$ cat src/rtl/gray_updown_counter.sv
// gray_updown_counter: binary up/down counter with registered binary and Gray outputs, loadable in either encoding
// Ports: clk, rst_n (async active-low); en count enable; up direction (1 = +1);
//        load strobe with load_sel (0 = binary, 1 = Gray) and load_val;
//        bin_out / gray_out registered count; wrap one-cycle pulse after a wrapping step.
module gray_updown_counter #(
  parameter int WIDTH = 4
) (
  input  logic             clk,
  input  logic             rst_n,
  input  logic             en,
  input  logic             up,
  input  logic             load,
  input  logic             load_sel,
  input  logic [WIDTH-1:0] load_val,
  output logic [WIDTH-1:0] bin_out,
  output logic [WIDTH-1:0] gray_out,
  output logic             wrap
);
  if (WIDTH < 2 || WIDTH > 32) begin : g_bad_width
    $error("gray_updown_counter: WIDTH must be in 2..32");
  end
  logic [WIDTH-1:0] cnt_q, cnt_d, gray_q, load_bin;
  logic             wrap_q, wrap_d;
  // Gray-to-binary is a prefix XOR running down from the MSB.
  always_comb begin
    load_bin = load_val;
    for (int i = WIDTH - 2; i >= 0; i--) load_bin[i] = load_bin[i+1] ^ load_val[i];
  end
  always_comb begin
    cnt_d  = load ? (load_sel ? load_bin : load_val)
           : en   ? (up ? cnt_q + 1'b1 : cnt_q - 1'b1)
           : cnt_q;
    wrap_d = !load && en && (up ? &cnt_q : ~|cnt_q);
  end
  // Gray is registered from the same next-state value so both outputs always agree.
  always_ff @(posedge clk or negedge rst_n) begin
    if (!rst_n) begin
      cnt_q  <= '0;
      gray_q <= '0;
      wrap_q <= 1'b0;
    end else begin
      cnt_q  <= cnt_d;
      gray_q <= cnt_d ^ (cnt_d >> 1);
      wrap_q <= wrap_d;
    end
  end
  assign bin_out  = cnt_q;
  assign gray_out = gray_q;
  assign wrap     = wrap_q;
endmodule

$ cat config.mk
export PLATFORM = ihp-sg13g2
export DESIGN_NAME = gray_updown_counter
export DESIGN_NICKNAME = d
export VERILOG_FILES = /design/src/rtl/gray_updown_counter.sv
export SDC_FILE = /design/constraint.sdc
export NUM_CORES = 1
export LEC_CHECK = 0
export BUFFER_PORTS_ARGS = -buffer_cell sg13g2_buf_2
export CELL_PAD_IN_SITES_DETAIL_PLACEMENT = 1
export CELL_PAD_IN_SITES_GLOBAL_PLACEMENT = 1
export CORE_AREA = 25 25 88 91
export CTS_BUF_LIST = sg13g2_buf_4 sg13g2_buf_8
export DETAILED_ROUTE_END_ITERATION = 16
export DIE_AREA = 0 0 113 116
export GPL_ROUTABILITY_DRIVEN = 0
export HOLD_SLACK_MARGIN = 0.15
export PLACE_DENSITY = 0.52
export SLEW_MARGIN = 20
export SYNTH_ARGS = -nofsm -noshare
export SYNTH_HDL_FRONTEND = slang
export SYNTH_SLANG_ARGS = --single-unit
export TNS_END_PERCENT = 5
$ cat constraint.sdc
create_clock -name clk -period 1.25 [get_ports clk]
set_clock_uncertainty 0.15 [all_clocks]
set_input_delay 0.0625 -clock clk [delete_from_list [all_inputs] [get_ports clk]]
set_output_delay 0.0625 -clock clk [all_outputs]
set_load 0.01 [all_outputs]
==> results of run 1 <==
[power breakdown]
group          internal, mW  switching (mW)  total, mW
Combinational         0.139           0.102      0.241
Sequential            0.417          0.0276      0.445
Clock                0.0877          0.0567      0.145
[routing by layer]
metal,global-route usage [%],part of all wire (%),vias up
Metal1,-,-,255
Metal2,6.08,55,186
Metal3,3.67,45,0
Metal4,0,0,0
Metal5,0,0,-
[flip-flops by register name (all words and copies together), names as in the netlist]
name	cells
bin_out	4
gray_out	3
wrap	1
[worst paths after layout]
| kind | start | endpoint | slack (ps) | cells past startpoint |
|---|---|---|---|---|
| setup / recovery | load_val[1] | bin_out[1] | 60 | 5 |
| hold / removal | bin_out[3] | wrap | 180 | 2 |
| setup reg to reg | bin_out[0] | gray_out[2] | 140 | 5 |
| hold reg to reg | bin_out[3] | wrap | 180 | 2 |
| max in group asynchronous | rst_n | bin_out[2] | 550 | 2 |
| min in group asynchronous | rst_n | bin_out[0] | 380 | 2 |
[metrics by stage]
| stage | util, % | worst slack, ps |
|---|---|---|
| after global placement | 27.1 | 114 |
| after detailed placement | 27.1 | 103 |
| final | 33.6 | 62.7 |
| after floorplan | - | 160 |
| after CTS | 33.4 | 29.5 |
| after global routing | 33.6 | 12.2 |
[worst max-delay path, delay by kind of cell]
kind / cells / cell delay [ps]
compound gates: 1 / 70
xor+xnor: 1 / 100
buf+inv: 3 / 840
[logic make-up after synthesis]
family,count (synthesis),share of synthesized area [%]
AOI/OAI and AO/OA,8,7.81
muxes,2,3.91
and+or+nand+nor,19,19.5
xor gates and xnor gates,16,25.0
DFF,8,42.2
buffers and inverters,2,1.56
[cell type report]
class / count / area share (%)
repair buffers: 33 / 28.7
multi-input cells: 45 / 38.8
clock buffers: 3 / 3.23
flip-flops and latches: 8 / 29.3
[what timing repair did]
action                                  CTS  global route
hold buffers                             13             0
endpoints found under the setup margin    0             2
hold endpoints to repair                 16             0
gates resized for setup                   0             4
setup buffers                             0             1
[cells in the final DEF, fill, tap and decap left out]
| cell | count |
|---|---|
| a21oi_1 | 4 |
| dlygate4sd2_1 | 2 |
| and4_1 | 1 |
| nand2b_1 | 6 |
| nor4_2 | 1 |
| nor2_1 | 1 |
| nand2_1 | 6 |
| dfrbpq_1 | 6 |
| buf_4 | 3 |
| dfrbpq_2 | 2 |
| nor3_1 | 1 |
| dlygate4sd3_1 | 11 |
| and3_1 | 1 |
| mux2_1 | 2 |
| nor2b_1 | 2 |
| buf_1 | 2 |
| o21ai_1 | 4 |
| xnor2_1 | 8 |
| xor2_1 | 8 |
| buf_2 | 18 |
==> reports/qor.yml, run 1 <==
outcome: "completed"
start_util_pct: 23.2
viasPerCell: 4.96
design.die.area_um2: 13100
worstSetupEndpointType: "register"
core_area_um2: 4010
syn_nets: 65
final_cells: 89
die_x_um: 113
dr.pass1.iters: 2
min_path_type: "register to register"
dp.cells: 72
synthDistinctLibCells: 15
grt_pass1_wl_mm: 3.33
finalPower_uw: 830
final_antenna_net_count: 0
tap_cells: 0
synth_cells: 55
synth_flop_cell: "dfrbpq_1"
synth_top_area_cell: "dfrbpq_1"
grt_max_degree: 9
synth_top_area_share_pct: 42.2
crit_top_cell: "dlygate4sd3_1"
stdcell_area_um2: 1350
ys_seq_area_share_pct: 42.2
relSlewSlack_pct: 93.4
h-tree-depth: 1
fin_crit_ps: 1190
grt_use_total_pct: 2.38
multiInputGateArea_um2: 523
yosysWarnings: 1
row_count: 17
ir_worst_vdd_uv: 1640
area_growth_pct: 45.1
placed_area_um2: 1090
cp-start-kind: "primary input"
drc: 0
nNetsFinal: 101
numPortBuffers: 18
synth_area_leaders: "dfrbpq_1 42%, xnor2_1 13%, xor2_1 13%, nand2b_1 5.9%, nand2_1 4.7%"
hpwl_mm: 1.66
critPathMaxFanout: 4
drv_cap: 0
cts_tree: "built"
syn_avg_cell_area_um2: 16.9
drv_fanout: 0
worstMarginPinSlew_ps: 165
fmax_mhz: 842
period_share_pct: 95.0
slew_viol_final: 0
leakagePower_nw: 166
clock-sinks: 8
holdWs_ps: 185
ys_ff_latch: 8
cts-root-to-sink-buffers: 2
path_cells: "dlygate4sd3_1 -> buf_2 -> xor2_1 -> dlygate4sd3_1 -> a21oi_1"
first_global_vias: 490
wire_per_inst_um: 23.5
cts_root_buffer: "buf_4"
rsz0062_at_grt: "no"
setup_viol: 0
critPathMaxStageDelay_ps: 380
num_antenna_cells: 0
critPathKind: "primary input to register"
finalSetupTns_ps: 0
cp.required_ps: 1140
slowest_stage: "dlygate4sd3_1"
ioPinCount: 19
nFillCells: 301
netlist_area_um2: 929
antenna_found_initial: 0
totalWireLength_mm: 2.09
drt-metal2-wl_mm: 1.15
arrival_ps: 1080
drive_gt1_share_pct: 27.0
grt_overflow: 0
die_h_um: 116
drt_first_iter_violations: 20
synth_common_cells: "8 x dfrbpq_1, 8 x xnor2_1, 8 x xor2_1, 6 x nand2_1, 6 x nand2b_1"
seqCellArea_um2: 396
dr_wl_metal3_um: 937
hold_viol: 0
cts.clk_slew.worst_paths_ps: 40
clk_latency_ps: 160
cts_buffers: 3
power_density_nw_per_um2: 616
vias: 441
wl_metal4_um: 0
(Power assumes the default switching activity.)
==> run 2: changes to the inputs <==
--- a/config.mk
+++ b/config.mk
@@ -15,6 +15,7 @@
 export GPL_ROUTABILITY_DRIVEN = 0
 export HOLD_SLACK_MARGIN = 0.15
 export PLACE_DENSITY = 0.52
+export SETUP_SLACK_MARGIN = 0.3
 export SLEW_MARGIN = 20
 export SYNTH_ARGS = -nofsm -noshare
 export SYNTH_HDL_FRONTEND = slang
==> run 2 against run 1 <==
  * Hold slack worse by 170 ps
  * Via count grew 1.4%
  * Final cell count stayed put
  * Cell area decreased by 3.0%
  * Largest cell class unchanged
==> reports/qor.yml, run 2 (same netlist as run 1, synthesis figures left out) <==
nFillCells: 296  # -1.7%
worstMarginPinSlew_ps: 180  # +15.1 ps
viasPerCell: 5.02  # +1.4%
hpwl_mm: 1.66  # +0.11%
worstSetupEndpointType: "register"
cts_buffers: 3  # unchanged
hold_buffers: 8  # -5
area_growth_pct: 40.8
drv_fanout: 0  # unchanged
r2r_start: "bin_out[0]"
finalSetupTns_ps: 0  # unchanged
period_share_pct: 91.7  # -3.3 points
setup_viol: 0  # unchanged
grt_pass1_wl_mm: 3.41  # +2.2%
die_h_um: 116  # unchanged
grt_overflow: 0  # unchanged
clock-sinks: 8  # unchanged
totalWireLength_mm: 2.23  # +6.9%
num_antenna_cells: 0  # unchanged
cp-start-kind: "register"
drt_first_iter_violations: 23  # +15%
numPortBuffers: 18  # unchanged
drv_cap: 0  # unchanged
leakagePower_nw: 170  # +2.0%
start_util_pct: 23.2  # unchanged
antenna_found_initial: 0  # unchanged
h-tree-depth: 1  # unchanged
min_path_type: "primary input to register"
hold_path_startpoint: "up"
dr.pass1.iters: 3  # +1
ioPinCount: 19  # unchanged
relSlewSlack_pct: 92.8  # -0.60 points
multiInputGateArea_um2: 523  # unchanged
cp.required_ps: 1140  # about the same
core_area_um2: 4010  # unchanged
ir_worst_vdd_uv: 7230  # +340%
post-place-ws_ps: 121  # +18.4 ps
critPathMaxFanout: 7  # +3
slew_viol_final: 0  # unchanged
drive_gt1_share_pct: 29.2  # +2.2 points
largest_reg_flops: 4  # unchanged
design.die.area_um2: 13100  # unchanged
cts_root_buffer: "buf_4"
r2r_cells: 5  # unchanged
row_count: 17  # unchanged
nNetsFinal: 100  # -0.99%
grt_use_total_pct: 2.42  # +0.039 points
vias: 447  # +1.4%
tap_cells: 0  # unchanged
rsz0062_at_grt: "yes"
cts_tree: "built"
clk_latency_ps: 160  # about the same
layout_commonest_cell: "buf_2"
cts.clk_slew.worst_paths_ps: 40  # about the same
power_density_nw_per_um2: 650  # +5.5%
min_to: "wrap"
arrival_ps: 1040  # -40 ps
r2r_slack_ps: 100  # -40 ps
seqCellArea_um2: 397  # +0.46%
grt_max_degree: 9  # unchanged
drc: 0  # unchanged
fmax_mhz: 873  # +3.6%
fin_ws_ps: 104  # +41.4 ps
layout_common_cells: "19 x buf_2, 8 x xor2_1, 8 x xnor2_1, 8 x dlygate4sd3_1"
die_x_um: 113  # unchanged
fin_crit_ps: 1150  # -41.4 ps
first_global_vias: 508  # +3.7%
final_antenna_net_count: 0  # unchanged
hold_depth: 4  # +2
r2r-end: "gray_out[2]"
outcome: "completed"
wire_per_inst_um: 25.1  # +6.9%
cts-root-to-sink-buffers: 2  # unchanged
hold_viol: 0  # unchanged
critPathKind: "register to register"
run 2: changes by cell type in the layout (fill, tap and decap cells not counted), sizes merged:
cell         delta
dlygate4sd2     -2
inv             +1
dlygate4sd3     -3
buf             +4
run 2: timing repair:
action / in CTS / in global routing
resized for setup: 1 / 0
setup endpoints to repair: 6 / 7
pin swaps: 2 / 6
hold endpoints to repair: 16 / 1
setup buffers: 1 / 4
run 2: per-layer routing:
metal	GRT usage (%)	up-vias	wire length [um]	share of wire, %
Metal5	0	-	0	0
Metal4	0	0	14	0.63
Metal3	4.12	2	1020	46
Metal2	5.70	187	1200	54
Metal1	-	258	-	-
run 2: how the worst max path moves through the flow:
stage	from	end	depth (start not counted)
2_1_floorplan	bin_out[0]	gray_out[2]	5
6_report	bin_out[0]	gray_out[2]	5
3_3_place_gp	bin_out[2]	gray_out[2]	5
4_1_cts	bin_out[0]	gray_out[2]	5
3_5_place_dp	bin_out[0]	gray_out[0]	5
5_1_grt	bin_out[2]	gray_out[2]	5
run 2: layout make-up:
cell class / count / share of cell area [%]
Clock buffer: 3 / 3.33
Clock inverter: 1 / 0.416
Multi-Input combinational cell: 45 / 39.9
Sequential cell: 8 / 30.4
Timing Repair Buffer: 32 / 25.9
run 2: power breakdown:
group / switching (mW) / internal, mW
combinational: 0.115 / 0.142
clock: 0.0587 / 0.0901
sequential: 0.0262 / 0.419
total: 0.200 / 0.650
run 2: worst max-delay path: stages, from the launching register on:
cell      delay [ps]
dfrbpq_2         220
and3_1           100
o21ai_1          110
xor2_1           210
xor2_1           160
o21ai_1           80
run 2: stage by stage:
stage	cells	util (%)	hold slack (ps)	area [um2]	power (mW)
floorplan	55	-	-1.97	933	0.577
finish	89	32.6	15.5	1310	0.850
CTS	85	31.9	10.1	1280	0.848
global route	89	32.6	26.5	1310	0.914
detailed placement	72	27.1	107	1090	0.673
global placement	72	27.1	106	1090	0.670
